[src/rtl/shift_deserializer.sv]
// Serial-to-parallel word assembler with per-word direction, a one-deep output register and a
// sticky overrun flag for words completed while the previous one is still unconsumed.
module shift_deserializer #(
  parameter int unsigned WIDTH = 5
) (
  input  logic             clk,
  input  logic             rst_n,
  input  logic             bit_in,
  input  logic             bit_valid,
  input  logic             right,
  input  logic             left,
  input  logic             flush,
  input  logic             out_ready,
  output logic [WIDTH-1:0] out_value,
  output logic             out_valid,
  output logic             overrun,
  output logic             busy
);

  localparam int unsigned CntW = $clog2(WIDTH + 1);

  typedef enum logic [0:0] {StIdle, StShift} state_e;

  state_e            state_q, state_d;
  logic [WIDTH-1:0]  sr_q, sr_d;
  logic [CntW-1:0]   cnt_q, cnt_d;
  logic              lsb_first_q, lsb_first_d;
  logic [WIDTH-1:0]  out_value_q, out_value_d;
  logic              out_valid_q, out_valid_d;
  logic              overrun_q, overrun_d;

  logic              accept;
  logic              dir_lsb;
  logic [WIDTH-1:0]  shifted;
  logic [CntW-1:0]   cnt_inc;
  logic              complete;

  always_comb begin
    state_d     = state_q;
    sr_d        = sr_q;
    cnt_d       = cnt_q;
    lsb_first_d = lsb_first_q;
    out_value_d = out_value_q;
    out_valid_d = out_valid_q;
    overrun_d   = overrun_q;
    complete    = 1'b0;

    // Direction is only sampled on the first bit of a word; right wins a tie.
    accept  = bit_valid && ((state_q == StShift) || right || left);
    dir_lsb = (state_q == StIdle) ? right : lsb_first_q;
    shifted = dir_lsb ? {bit_in, sr_q[WIDTH-1:1]} : {sr_q[WIDTH-2:0], bit_in};
    cnt_inc = cnt_q + 1'b1;

    if (flush) begin
      sr_d      = '0;
      cnt_d     = '0;
      overrun_d = 1'b0;
      state_d   = StIdle;
    end else if (accept) begin
      sr_d        = shifted;
      lsb_first_d = dir_lsb;
      if (cnt_inc == CntW'(WIDTH)) begin
        complete = 1'b1;
        cnt_d    = '0;
        state_d  = StIdle;
      end else begin
        cnt_d   = cnt_inc;
        state_d = StShift;
      end
    end

    if (complete) begin
      if (!out_valid_q || out_ready) begin
        out_value_d = shifted;
        out_valid_d = 1'b1;
      end else begin
        overrun_d = 1'b1;
      end
    end else if (out_valid_q && out_ready) begin
      out_valid_d = 1'b0;
    end
  end

  always_ff @(posedge clk or negedge rst_n) begin
    if (!rst_n) begin
      state_q     <= StIdle;
      sr_q        <= '0;
      cnt_q       <= '0;
      lsb_first_q <= 1'b0;
      out_value_q <= '0;
      out_valid_q <= 1'b0;
      overrun_q   <= 1'b0;
    end else begin
      state_q     <= state_d;
      sr_q        <= sr_d;
      cnt_q       <= cnt_d;
      lsb_first_q <= lsb_first_d;
      out_value_q <= out_value_d;
      out_valid_q <= out_valid_d;
      overrun_q   <= overrun_d;
    end
  end

  assign out_value = out_value_q;
  assign out_valid = out_valid_q;
  assign overrun   = overrun_q;
  assign busy      = (state_q == StShift);

endmodule

[config.mk]
export PLATFORM = ihp-sg13g2
export DESIGN_NAME = shift_deserializer
export DESIGN_NICKNAME = d
export VERILOG_FILES = /design/src/rtl/shift_deserializer.sv
export SDC_FILE = /design/constraint.sdc
export NUM_CORES = 1
export LEC_CHECK = 0
export BUFFER_PORTS_ARGS = -buffer_cell sg13g2_buf_1
export CAP_MARGIN = 10
export CORE_AREA = 18 18 81 84
export CTS_BUF_LIST = sg13g2_buf_8
export DETAILED_ROUTE_END_ITERATION = 10
export DIE_AREA = 0 0 99 102
export GPL_TIMING_DRIVEN = 0
export MAX_ROUTING_LAYER = Metal4
export PLACE_DENSITY_LB_ADDON = 0.25
export SYNTH_ARGS = -nofsm -noshare
export SYNTH_HDL_FRONTEND = slang
export SYNTH_SLANG_ARGS = --single-unit
[constraint.sdc]
create_clock -name clk -period 1.25 [get_ports clk]
set_input_delay 0.25 -clock clk [delete_from_list [all_inputs] [get_ports clk]]
set_output_delay 0.25 -clock clk [all_outputs]
set_load 0.02 [all_outputs]
[ihp-sg13g2_excerpts/config.mk]
# Some lines of ihp-sg13g2/config.mk
# The design's config.mk overrides what is set with ?=.
export DONT_USE_CELLS += \
sg13g2_lgcp_1 \
sg13g2_sighold \
sg13g2_slgcp_1 \
sg13g2_dfrbp_2
export IO_PLACER_V ?= Metal2
export IO_PLACER_H ?= Metal3
export CORE_MARGIN ?= 17.5
export PLACE_DENSITY ?= 0.65
export MIN_ROUTING_LAYER    ?= Metal2
export MAX_ROUTING_LAYER    ?= Metal5
[ihp-sg13g2_excerpts/tech.lef]
# Some lines of ihp-sg13g2/lef/sg13g2_tech.lef
LAYER Metal1
  TYPE ROUTING ;
  DIRECTION HORIZONTAL ;
  PITCH 0.42 ;
  WIDTH 0.16 ;
END Metal1
LAYER Metal2
  TYPE ROUTING ;
  DIRECTION VERTICAL ;
  PITCH 0.48 ;
  WIDTH 0.20 ;
END Metal2
LAYER Metal3
  TYPE ROUTING ;
  DIRECTION HORIZONTAL ;
  PITCH 0.42 ;
  WIDTH 0.20 ;
END Metal3
LAYER Metal4
  TYPE ROUTING ;
  DIRECTION VERTICAL ;
  PITCH 0.48 ;
  WIDTH 0.20 ;
END Metal4
LAYER Metal5
  TYPE ROUTING ;
  DIRECTION HORIZONTAL ;
  PITCH 0.42 ;
  WIDTH 0.20 ;
END Metal5
# Some lines of ihp-sg13g2/lef/sg13g2_stdcell.lef
SITE CoreSite
  CLASS CORE ;
  SIZE 0.48 BY 3.78 ;
END CoreSite
[ihp-sg13g2_excerpts/setRC.tcl]
# Some lines of ihp-sg13g2/setRC.tcl
# kohm/um and pF/um, for estimates until the routed wires are extracted.
set_layer_rc -layer Metal2 -resistance 2.53519E-03 -capacitance 1.69121E-04
set_layer_rc -layer Metal3 -resistance 1.54329E-03 -capacitance 1.82832E-04
set_layer_rc -layer Metal4 -resistance 6.31424E-04 -capacitance 1.66454E-04
set_layer_rc -layer Metal5 -resistance 6.84051E-04 -capacitance 8.57431E-05
set_wire_rc -signal -resistance 2.07259E-03 -capacitance 1.73072E-04
set_wire_rc -clock -resistance 2.48603E-03 -capacitance 1.44812E-04
[ihp-sg13g2_excerpts/cells.lib]
/* Excerpt of the cell library that the flow read, with its values unchanged. It holds, for a
   selection of cell families, the type with the most instances after synthesis of the first run. It
   also covers part of the worst setup path after synthesis of the first run. Delay tables are given
   for some arcs of that path. Further tables are examples, with their first few index points only.
   Everything else is left out. */
/* ihp-sg13g2/lib/sg13g2_stdcell_typ_1p20V_25C.lib */
library (sg13g2_stdcell_typ_1p20V_25C) {
  delay_model : table_lookup;
  capacitive_load_unit (1,pf);
  leakage_power_unit : "1pW";
  time_unit : "1ns";
  voltage_unit : "1V";
  nom_temperature : 25;
  nom_voltage : 1.2;
  operating_conditions (sg13g2_stdcell_typ_1p20V_25C) {
    process : 1;
    temperature : 25;
    voltage : 1.2;
  }
  lu_table_template (TIMING_DELAY_7x7ds1) {
    variable_1 : input_net_transition;
    variable_2 : total_output_net_capacitance;
  }
  power_lut_template (passive_POWER_7x1ds1) {
    variable_1 : input_transition_time;
  }
  cell (sg13g2_a21oi_1) {
    area : 9.072;
    cell_leakage_power : 114.477;
    pin (Y) {
      direction : "output";
      function : "!((A1*A2)+B1)";
    }
    pin (A1) {
      direction : "input";
      capacitance : 0.00301392;
    }
    pin (A2) {
      direction : "input";
      capacitance : 0.00304949;
    }
    pin (B1) {
      direction : "input";
      capacitance : 0.00287829;
    }
  }
  cell (sg13g2_buf_4) {
    area : 14.5152;
    pin (X) {
      direction : "output";
      function : "A";
      timing () {
        related_pin : "A";
        timing_sense : positive_unate;
        timing_type : combinational;
        cell_fall (TIMING_DELAY_7x7ds1) {
          index_1 ("0.0186, 0.0966, 0.174, 0.3294, 0.6408, 1.263, 2.5074");
          index_2 ("0.001, 0.0936, 0.156, 0.2592, 0.432, 0.72, 1.2");
          values ( \
            "0.0624446, 0.126646, 0.162059, 0.219971, 0.3164, 0.47678, 0.744084", \
            "0.0998451, 0.165055, 0.200625, 0.258456, 0.354944, 0.515315, 0.782426", \
            "0.124525, 0.191821, 0.227359, 0.285247, 0.381483, 0.541902, 0.809068", \
            "0.159644, 0.231784, 0.267445, 0.325087, 0.421314, 0.581694, 0.848629", \
            "0.206049, 0.287523, 0.324136, 0.381138, 0.476863, 0.636349, 0.903047", \
            "0.260422, 0.356317, 0.393672, 0.451581, 0.546171, 0.704788, 0.970741", \
            "0.316414, 0.433542, 0.476436, 0.536923, 0.632485, 0.792146, 1.05667" \
          );
        }
      }
    }
    pin (A) {
      direction : "input";
      capacitance : 0.00370215;
    }
  }
  cell (sg13g2_dfrbpq_1) {
    area : 48.9888;
    cell_leakage_power : 510.516;
    pin (Q) {
      direction : "output";
      function : "IQ";
      timing () {
        related_pin : "CLK";
        timing_sense : non_unate;
        timing_type : rising_edge;
        cell_rise (TIMING_DELAY_7x7ds1) {
          index_1 ("0.0186, 0.0966, 0.174, 0.3294, 0.6408, 1.263, 2.5074");
          index_2 ("0.001, 0.0234, 0.039, 0.0648, 0.108, 0.18, 0.3");
          values ( \
            "0.156312, 0.221556, 0.264872, 0.336742, 0.456284, 0.655461, 0.98727", \
            "0.193883, 0.259702, 0.303134, 0.374646, 0.494267, 0.693571, 1.02603", \
            "0.219552, 0.28525, 0.328671, 0.400172, 0.519756, 0.718981, 1.05283", \
            "0.258003, 0.323679, 0.367198, 0.438686, 0.558207, 0.75734, 1.0894", \
            "0.313349, 0.378983, 0.422406, 0.494019, 0.613563, 0.812697, 1.14462", \
            "0.389671, 0.455303, 0.498808, 0.570266, 0.689911, 0.889149, 1.22102", \
            "0.492522, 0.55849, 0.601935, 0.673454, 0.793027, 0.992345, 1.32417" \
          );
        }
      }
    }
    pin (CLK) {
      direction : "input";
      capacitance : 0.00276968;
      internal_power () {
        rise_power (passive_POWER_7x1ds1) {
          index_1 ("0.0186, 0.0966, 0.174");
          values ( \
            "0.0110468, 0.0106605, 0.0106869" \
          );
        }
      }
    }
    pin (D) {
      direction : "input";
      capacitance : 0.00141962;
    }
    pin (RESET_B) {
      direction : "input";
      capacitance : 0.00508666;
    }
    ff (IQ,IQN) {
      clear : "RESET_B'";
      clocked_on : "CLK";
      next_state : "D";
    }
  }
  cell (sg13g2_mux2_1) {
    area : 18.144;
    cell_leakage_power : 246.339;
    pin (X) {
      direction : "output";
      function : "(!S*A0)+(S*A1)";
    }
    pin (A0) {
      direction : "input";
      capacitance : 0.00278055;
    }
    pin (A1) {
      direction : "input";
      capacitance : 0.00288461;
    }
    pin (S) {
      direction : "input";
      capacitance : 0.00505031;
    }
  }
  cell (sg13g2_nor2_1) {
    area : 7.2576;
    cell_leakage_power : 82.9235;
    pin (Y) {
      direction : "output";
      function : "!(A+B)";
    }
    pin (A) {
      direction : "input";
      capacitance : 0.00304068;
    }
    pin (B) {
      direction : "input";
      capacitance : 0.00291906;
    }
  }
  cell (sg13g2_nor3_2) {
    area : 16.3296;
    pin (Y) {
      direction : "output";
      function : "!(A+B+C)";
      timing () {
        related_pin : "B";
        timing_sense : negative_unate;
        timing_type : combinational;
        cell_fall (TIMING_DELAY_7x7ds1) {
          index_1 ("0.0186, 0.0966, 0.174, 0.3294, 0.6408, 1.263, 2.5074");
          index_2 ("0.001, 0.0468, 0.078, 0.1296, 0.216, 0.36, 0.6");
          values ( \
            "0.0259962, 0.0790378, 0.113762, 0.17102, 0.266748, 0.426286, 0.691721", \
            "0.0530125, 0.125909, 0.163097, 0.221231, 0.31699, 0.476251, 0.741871", \
            "0.0680966, 0.161696, 0.204908, 0.267986, 0.366034, 0.525532, 0.790942", \
            "0.0881933, 0.215769, 0.270692, 0.346734, 0.456017, 0.622074, 0.888127", \
            "0.114491, 0.29494, 0.369911, 0.469664, 0.605966, 0.797728, 1.08146", \
            "0.145572, 0.404709, 0.511301, 0.648765, 0.833928, 1.07817, 1.41653", \
            "0.178473, 0.542892, 0.699736, 0.90064, 1.15677, 1.49532, 1.93762" \
          );
        }
      }
    }
    pin (A) {
      direction : "input";
      capacitance : 0.00575969;
    }
    pin (B) {
      direction : "input";
      capacitance : 0.0057518;
    }
    pin (C) {
      direction : "input";
      capacitance : 0.00557185;
    }
  }
}
The excerpt's cells in the synthesized netlist of the first run --
Instances and area:
- dfrbpq_1 | count 17, total area 832.8 um2
- nor2_1 | count 15, total area 108.9 um2
- mux2_1 | count 12, total area 217.7 um2
- a21oi_1 | count 3, total area 27.2 um2
- nor3_2 | count 1, total area 16.3 um2
- buf_4 | count 1, total area 14.5 um2
- other types (13) | count 27, total area 259.5 um2
- total | count 76, total area 1476.9 um2

Worst setup path after synthesis of the first run, arc by arc --
Ideal clock, no wire load.
Start of the path: path kind reg-to-reg, launch clock arrival 0.0000 ns
Arc by arc:
- dfrbpq_1 | pins CLK to Q, edges rise to rise, slew at the input 0.0000 ns, fanout 4, output load 0.0339 pF, arc delay 0.2415 ns
- nor3_2 | pins B to Y, edges rise to fall, slew at the input 0.1450 ns, fanout 5, output load 0.0168 pF, arc delay 0.0921 ns
- nor4_2 | pins C to Y, edges fall to rise, slew at the input 0.0614 ns, fanout 4, output load 0.0121 pF, arc delay 0.1717 ns
- nand3b_1 | pins C to Y, edges rise to fall, slew at the input 0.1650 ns, fanout 1, output load 0.0036 pF, arc delay 0.1170 ns
- buf_4 | pins A to X, edges fall to fall, slew at the input 0.0675 ns, fanout 5, output load 0.0250 pF, arc delay 0.1027 ns
- mux2_1 | pins S to X, edges fall to rise, slew at the input 0.0353 ns, fanout 1, output load 0.0014 pF, arc delay 0.1240 ns
End of the path: arrival time 0.8489 ns, data required time 1.1312 ns, setup slack 0.2823 ns

==> out/results.tsv, run 1 <==
metric	value	unit
min-delay src	overrun	
Final ANT Viol Nets	0	
r2r worst-path depth	5	
crit path time final	1.01	ns
Worst EP arrival	1.03	ns
DRT iter0 DRCs	23	
max cap viols	0	
CTS tree	built	
final instance area	0.00174	sq mm
number of distinct library cells after synthesis	19	
Routed wire per std cell	23.7	um
fmax	992	MHz
global-route wire length before repair	4160	um
Initial Util	36.8	%
vias in the first global route	684	
Clock Skews	0.00201	ns
Pleak	150	nW
commonest register cell after synthesis	dfrbpq_1	
Longest Clk Path Bufs	2	
required time worst endpoint	1.27	ns
Total GRT Usage	5.24	%
Hold Path End	overrun	
gpl congestion	0.596	
reg2reg start	busy	
H-Tree Depth	2	
Final Setup Violations	0	
# fillers	247	
nets	109	
Vias	591	
Avg Cell Area, Syn	19.4	sq um
Worst-path clk slew	0.03	ns
Site Rows	17	
power per cell area	775	mW/mm^2
setup TNS	0	ns
share of post-route cells with drive strength above 1	9.80	%
largest net degree at the start of global routing	9	
Slew @ Worst Pin	0.292	ns
Final HPWL DP	1860	um
core area	0.00401	sq mm
root buffer cell	buf_8	
Place WS	0.142	ns
DRC violations left	0	
multi-input logic area	597	sq um
status	finished, final reports clean	
dpl cell area	0.00161	sq mm
# resized after CTS	0	
area grow syn2layout	17.9	%
Setup CP Type	register to register	
CP top delay family	simple AND/OR/NAND/NOR gates	
Slowest cell on crit path	dfrbpq_1	
Die Wd	99	um
final WL	2420	um
top cells by area, synth	dfrbpq_1 56%, mux2_1 15%, nor2_1 7.4%	
tapcell count	0	
port bufs	15	
full die area	0.0101	sq mm
die span in y	102	um
Buf+Inv Stages, Crit Path	1	
Overflow after GRT	0	
Worst setup SP type	register	
final count of hold timing violations	0	
Ys Warns	1	
max-slew violation count	0	
post-synth top area share	56.4	%
maximum vdd drop	0.00607	V
Synthesized Nets	84	
Cell Area, Synth	0.00148	sq mm
post-synth top area cell	dfrbpq_1	
top cells by count, synth	17 x dfrbpq_1, 15 x nor2_1, 12 x mux2_1	
Antenna Diode Count	0	
Syn Inst Count	76	
RSZ-0062 raised after global routing	false	
Slew HR	88.3	%
CTS Buf Count	5	
Worst Path Max Fanout	5	
final std cells w/o fill	102	
Finished Core Util	43.4	%
number of antenna violations at the first check in global routing	0	
R2R Setup Slk	0.24	ns
most common cell in the synthesized netlist	dfrbpq_1	
Post-CTS Hold Fix Bufs	0	
Seq cells post-synth	17	
Worst Hold Depth	2	
worst reg2reg path endpoint	out_value[2]	
final worst path period share	80.6	%
crit end category	register	
IO Pins	16	
cells along the critical path	nor3_2 > nor4_2 > nand3b_1 > buf_4 > mux2_1	
worst stage delay on the critical path	0.22	ns
Worst Hold Class	register to register	
sequential share of the synthesized area	56.4	%
First-pass DRT Iterations	4	
fin worst setup slack	0.242	ns
Worst-Skew Late Latency	0.14	ns
placed cells	94	
max-fanout violation count	0	
total clock sinks	17	
post-CTS setup buffers	0	
vias per inst	5.79	
register area	833	sq um
-- how the worst max path moves through the flow --
stage,to,cells after the start,start,slack (ns)
3_3_place_gp,out_value[3],6,bit_valid,0.14
2_1_floorplan,out_value[0],5,busy,0.28
5_1_grt,out_value[4],5,busy,0.14
3_5_place_dp,out_value[2],6,bit_valid,0.14
4_1_cts,out_value[2],5,busy,0.22
6_report,out_value[2],5,busy,0.24
-- state kept, by name (all words and copies together), names as in the netlist --
| name | cells |
|---|---|
| sr_q | 5 |
| lsb_first_q | 1 |
| overrun | 1 |
| cnt_q | 3 |
| busy | 1 |
| out_valid | 1 |
| out_value | 5 |
-- worst register-to-register path, delay by kind of cell, from the launching register on --
kind,cells,stage delay (ns)
buf+inv,1,0.12
flops,1,0.22
mux,1,0.13
simple gates,3,0.43
-- per-layer routing --
layer   vias to the layer above  wire [um]  GRT usage, %
Metal1                      323          -             -
Metal2                      256       1230          8.89
Metal3                       12       1140          6.50
Metal4                        0         46             0
Metal5                        -          0             -
-- where the power goes --
group / switching (mW) / internal, mW
Clock: 0.151 / 0.301
Combinational: 0.0534 / 0.0516
Sequential: 0.0142 / 0.778
Total: 0.219 / 1.13
-- logic make-up (layout without fill, tap and decap cells) --
| group | after synthesis | after routing | synth area share, % |
|---|---|---|---|
| multiplexers | 12 | 12 | 14.7 |
| flip-flops | 17 | 17 | 56.4 |
| XOR/XNOR | 1 | 1 | 0.983 |
| buffers and inverters | 6 | 32 | 3.19 |
| AO/OA/AOI/OAI | 6 | 6 | 3.69 |
| AND/OR/NAND/NOR | 34 | 34 | 21.0 |
-- placed cells by master (no fill, tap or decap), drive strengths merged --
master | synthesis | layout
buf | 3 | 26
dfrbpq | 17 | 17
nor2 | 15 | 15
mux2 | 12 | 12
nor3 | 8 | 8
inv | 3 | 6
o21ai | 3 | 3
a21oi | 3 | 3
nand2b | 3 | 3
nand2 | 2 | 2
nor2b | 2 | 2
nand3b | 2 | 2
xnor2 | 1 | 1
nand3 | 1 | 1
nor4 | 1 | 1
-- layout make-up --
class,count,area share (%)
buffer,3,1.77
multi-input combinational,53,34.3
clock inverter,3,0.938
sequential,17,47.8
timing repair buffer,18,7.50
inverter,3,0.938
clock buffer,5,6.77
-- through the flow --
step | hold slack (ns) | power, mW
after floorplan | 0.285 | 0.869
after global placement | 0.274 | 0.899
after detailed placement | 0.277 | 0.905
after CTS | 0.286 | 1.36
after global routing | 0.301 | 1.41
final | 0.282 | 1.35
Note: power is estimated with default switching activity, not from simulation.
==> run 2: changes to the inputs <==
--- a/config.mk
+++ b/config.mk
@@ -5,6 +5,7 @@
 export SDC_FILE = /design/constraint.sdc
 export NUM_CORES = 1
 export LEC_CHECK = 0
+export ABC_AREA = 1
 export BUFFER_PORTS_ARGS = -buffer_cell sg13g2_buf_1
 export CAP_MARGIN = 10
 export CORE_AREA = 18 18 81 84
==> constraint.sdc (replaced) <==
create_clock -name clk -period 1 [get_ports clk]
set_input_delay 0.2 -clock clk [delete_from_list [all_inputs] [get_ports clk]]
set_output_delay 0.2 -clock clk [all_outputs]
set_load 0.02 [all_outputs]
==> out/results.tsv, run 2 <==
metric	value	unit
status	finished, final reports clean	
Site Rows	17	
Syn Inst Count	100	
Slowest cell on crit path	dfrbpq_1	
fin worst setup slack	0.0982	ns
crit end category	register	
most common cell in the synthesized netlist	nand2_1	
worst stage delay on the critical path	0.21	ns
die span in y	102	um
max cap viols	0	
Place WS	-0.0194	ns
Overflow after GRT	0	
Routed wire per std cell	19.1	um
Vias	676	
nets	135	
vias in the first global route	712	
final std cells w/o fill	128	
Power, Total	1.65	mW
Setup CP Type	register to register	
Worst setup SP type	register	
final worst path period share	90.2	%
Final Setup Violations	0	
core area	0.00401	sq mm
Synthesized Nets	108	
cell mode on critical path	buf_1	
cells along the critical path	nor2_1 > nand2_1 > nand3_1 > buf_1 > buf_1 > mux2_1	
Worst Hold Class	input port to asynchronous set/reset pin	
Final ANT Viol Nets	0	
gpl congestion	0.553	
tapcell count	0	
fmax	1110	MHz
Longest Clk Path Bufs	2	
full die area	0.0101	sq mm
worst hold slack	0.259	ns
Worst Path Max Fanout	5	
CTS Buf Count	5	
Internal	1.38	mW
Slew @ Worst Pin	0.230	ns
port bufs	15	
top cells by count, synth	32 x nand2_1, 17 x dfrbpq_1, 13 x nand3_1	
Switch Pwr	0.271	mW
Antenna Diode Count	0	
Pleak	144	nW
largest net degree at the start of global routing	9	
crit path time final	0.902	ns
Clock power frac	34.1	%
placed cells	117	
RSZ-0062 raised after global routing	false	
Worst EP arrival	0.92	ns
H-Tree Depth	2	
Post-CTS Hold Fix Bufs	0	
most frequent cells in the layout	31 x nand2_1, 19 x buf_1, 17 x dfrbpq_1, 13 x nand3_1, 13 x inv_1	
total clock sinks	17	
sequential share of the synthesized area	54.4	%
max-fanout violation count	0	
IO Pins	16	
Final HPWL DP	1940	um
max-slew violation count	0	
most common cell after layout, fill and taps aside	nand2_1	
# fillers	246	
number of distinct library cells after synthesis	17	
Worst-path clk slew	0.02	ns
Die Wd	99	um
required time worst endpoint	1.02	ns
Flop pwr share	59.4	%
number of antenna violations at the first check in global routing	0	
DRT iter0 DRCs	41	
top cells by area, synth	dfrbpq_1 54%, nand2_1 15%, nand3_1 7.7%	
Clock Skews	0.00138	ns
maximum vdd drop	0.00652	V
power per cell area	905	mW/mm^2
DRC violations left	0	
share of post-route cells with drive strength above 1	13.3	%
Seq cells post-synth	17	
global-route wire length before repair	4070	um
Total GRT Usage	5.30	%
Initial Util	38.1	%
CTS tree	built	
Avg Cell Area, Syn	15.3	sq um
final WL	2450	um
First-pass DRT Iterations	3	
area grow syn2layout	19.3	%
post-synth top area cell	dfrbpq_1	
R2R Setup Slk	0.1	ns
Slew HR	90.8	%
final count of hold timing violations	0	
root buffer cell	buf_8	
vias per inst	5.28	
Worst-Skew Late Latency	0.14	ns
commonest register cell after synthesis	dfrbpq_1	
Ys Warns	1	
Switching Share	16.4	%
Cell Area, Synth	0.00153	sq mm
post-synth top area share	54.4	%
Gate power share	6.5	%
[run 2: cell count changes after synthesis, moves of 3 or more]
cell and delta:
a21oi_1 -3, mux2_1 -11, nand2_1 +30, o21ai_1 +6
nor3_1 -7, inv_1 +8, nand3_1 +12, nor2_1 -11
[run 2: stage by stage]
stage	cell area, sq um	setup TNS (ns)	util, %
2_1_floorplan	1530	0	-
3_3_place_gp	1640	-0.0144	40.9
3_5_place_dp	1650	-0.0194	41.2
4_1_cts	1790	0	44.6
5_1_grt	1830	0	45.5
6_report	1830	0	45.5
[run 2: routing by layer]
layer / GRT usage (%) / part of all wire, % / vias up / wire [um]
Metal3: 5.91 / 42 / 2 / 1020
Metal2: 9.83 / 57 / 286 / 1400
Metal1: - / - / 388 / -
Metal5: - / 0 / - / 0
Metal4: 0 / 1.1 / 0 / 26
[run 2: cell families (layout without fill, tap and decap cells)]
logic type             Yosys count  after routing  share of synthesized area (%)
AO/OA/AOI/OAI                   12             12                           7.95
AND/OR/NAND/NOR                 57             57                           30.6
buffers and inverters           13             41                           5.81
multiplexers                     1              1                           1.19
flip-flops                      17             17                           54.4
[run 2: power groups by stage]
| stage | Clock [mW] | Sequential [mW] | Combinational (mW) |
|---|---|---|---|
| 3_3_place_gp | 0 | 0.987 | 0.101 |
| 2_1_floorplan | 0 | 0.992 | 0.0620 |
| 5_1_grt | 0.603 | 0.985 | 0.122 |
| 6_report | 0.563 | 0.982 | 0.107 |
| 4_1_cts | 0.572 | 0.981 | 0.105 |
| 3_5_place_dp | 0 | 0.987 | 0.106 |
[run 2: cell type report]
type	count	area, sq um	share of cell area (%)
sequential	17	833	45.6
multi-input combinational	70	615	33.7
timing repair buffer	20	152	8.35
clock buffer	5	118	6.46
inverter	13	90.7	4.97
clock inverter	3	16.3	0.895
[run 2: critical path, delay by kind of cell, from the launching register on]
| family | cells | cell delay [ns] |
|---|---|---|
| flip-flops | 1 | 0.21 |
| buffers and inverters | 2 | 0.17 |
| AND/OR/NAND/NOR | 3 | 0.27 |
| multiplexers | 1 | 0.15 |
[run 2: worst paths after layout]
path | end | cells after the start | startpoint
max reg2reg | lsb_first_q | 6 | busy
min | sr_q[4] | 1 | rst_n
max | lsb_first_q | 6 | busy
min in group clk | overrun | 2 | flush
min reg2reg | out_value[3] | 2 | out_value[3]
max in group asynchronous | out_valid | 3 | rst_n
[run 2: repair_timing]
action | 4_1_cts | 5_1_grt
resized for setup | 0 | 3
setup endpoints to repair | 0 | 13
setup buffers | 0 | 3
==> run 3: changes to the inputs <==
--- a/config.mk
+++ b/config.mk
@@ -9,7 +9,7 @@
 export BUFFER_PORTS_ARGS = -buffer_cell sg13g2_buf_1
 export CAP_MARGIN = 10
 export CORE_AREA = 18 18 81 84
-export CTS_BUF_LIST = sg13g2_buf_8
+export CTS_BUF_LIST = sg13g2_buf_16
 export DETAILED_ROUTE_END_ITERATION = 10
 export DIE_AREA = 0 0 99 102
 export GPL_TIMING_DRIVEN = 0
==> out/results.tsv, run 3 (synthesized netlist as in run 2, its figures left out) <==
metric	value	unit
vias per inst	5.35	
worst hold slack	0.266	ns
Worst-path clk slew	0.02	ns
Worst setup SP type	register	
most common cell after layout, fill and taps aside	nand2_1	
Total GRT Usage	5.43	%
max-slew violation count	0	
CP top delay family	simple AND/OR/NAND/NOR gates	
Final HPWL DP	1940	um
die span in y	102	um
Initial Util	38.1	%
crit end category	register	
Slowest cell on crit path	dfrbpq_1	
Place WS	-0.0194	ns
WP depth	6	
nets	135	
Slew @ Worst Pin	0.229	ns
Slew HR	90.9	%
vias in the first global route	712	
required time worst endpoint	1.01	ns
fin worst setup slack	0.115	ns
First-pass DRT Iterations	4	
status	finished, final reports clean	
final WL	2470	um
Site Rows	17	
largest net degree at the start of global routing	9	
root buffer cell	buf_16	
fmax	1130	MHz
worst stage delay on the critical path	0.20	ns
most frequent cells in the layout	32 x nand2_1, 19 x buf_1, 17 x dfrbpq_1, 13 x nand3_1, 13 x inv_1	
Die Wd	99	um
DRC violations left	0	
final count of hold timing violations	0	
CTS tree	built	
port bufs	15	
cells along the critical path	nor2_1 > nand2_1 > nand3_1 > buf_1 > buf_1 > mux2_1	
Worst Hold Class	input port to asynchronous set/reset pin	
Routed wire per std cell	19.3	um
final worst path period share	88.5	%
Worst Path Max Fanout	5	
multi-input logic area	611	sq um
Buf+Inv Stages, Crit Path	2	
Longest Clk Path Bufs	2	
# fillers	236	
Pleak	141	nW
global-route wire length before repair	4130	um
max-fanout violation count	0	
Overflow after GRT	0	
full die area	0.0101	sq mm
core area	0.00401	sq mm
Worst EP arrival	0.90	ns
area grow syn2layout	26.2	%
gpl congestion	0.553	
register area	833	sq um
Setup CP Type	register to register	
Final ANT Viol Nets	0	
R2R Setup Slk	0.11	ns
RSZ-0062 raised after global routing	false	
IO Pins	16	
tapcell count	0	
total clock sinks	17	
crit path time final	0.885	ns
number of antenna violations at the first check in global routing	0	
Post-CTS Hold Fix Bufs	0	
Antenna Diode Count	0	
DRT iter0 DRCs	34	
CTS Buf Count	5	
share of post-route cells with drive strength above 1	12.5	%
Vias	685	
power per cell area	1070	mW/mm^2
max cap viols	0	
Worst-Skew Late Latency	0.13	ns
r2r worst-path depth	6	
Clock Skews	0.00128	ns
H-Tree Depth	2	
Final Setup Violations	0	
maximum vdd drop	0.00612	V
cell mode on critical path	buf_1	
run 3: metrics by stage:
step	TNS (ns)	instances	total power [mW]	instance area (sq um)	utilization [%]
floorplan	0	100	1.05	1530	-
global placement	-0.0144	115	1.09	1640	40.9
detailed placement	-0.0194	117	1.09	1650	41.2
CTS	0	125	2.07	1900	47.3
global route	0	128	2.13	1930	48.1
finish	0	128	2.06	1930	48.1
run 3: timing repair:
action / in CTS / in global routing
setup buffers: 0 / 3
setup endpoints to repair: 0 / 13
gates resized for setup: 0 / 2
run 3: power by group:
part	switching [mW]	internal, mW
Clock	0.235	0.735
Sequential	0.0150	0.966
Combinational	0.0686	0.0384
run 3: area by class of cell:
type	instances	share of cell area (%)
flip-flops and latches	17	43.1
multi-input cells	70	31.7
clock buffers	5	11.7
repair buffers	20	7.89
inverters	13	4.70
clock inverters	3	0.846
run 3: per-layer routing:
layer	track usage, %	routed length (um)	part of all wire (%)
Metal5	-	0	0
Metal4	0	33	1.3
Metal3	6.13	1030	42
Metal2	9.97	1400	57
run 3: final timing paths:
kind	from	end
worst max-delay path	busy	lsb_first_q
worst min-delay path	rst_n	sr_q[4]
worst max register to register	busy	lsb_first_q
worst min register to register	out_value[1]	out_value[1]
max in group asynchronous	rst_n	busy
min in group clk	out_value[1]	out_value[1]
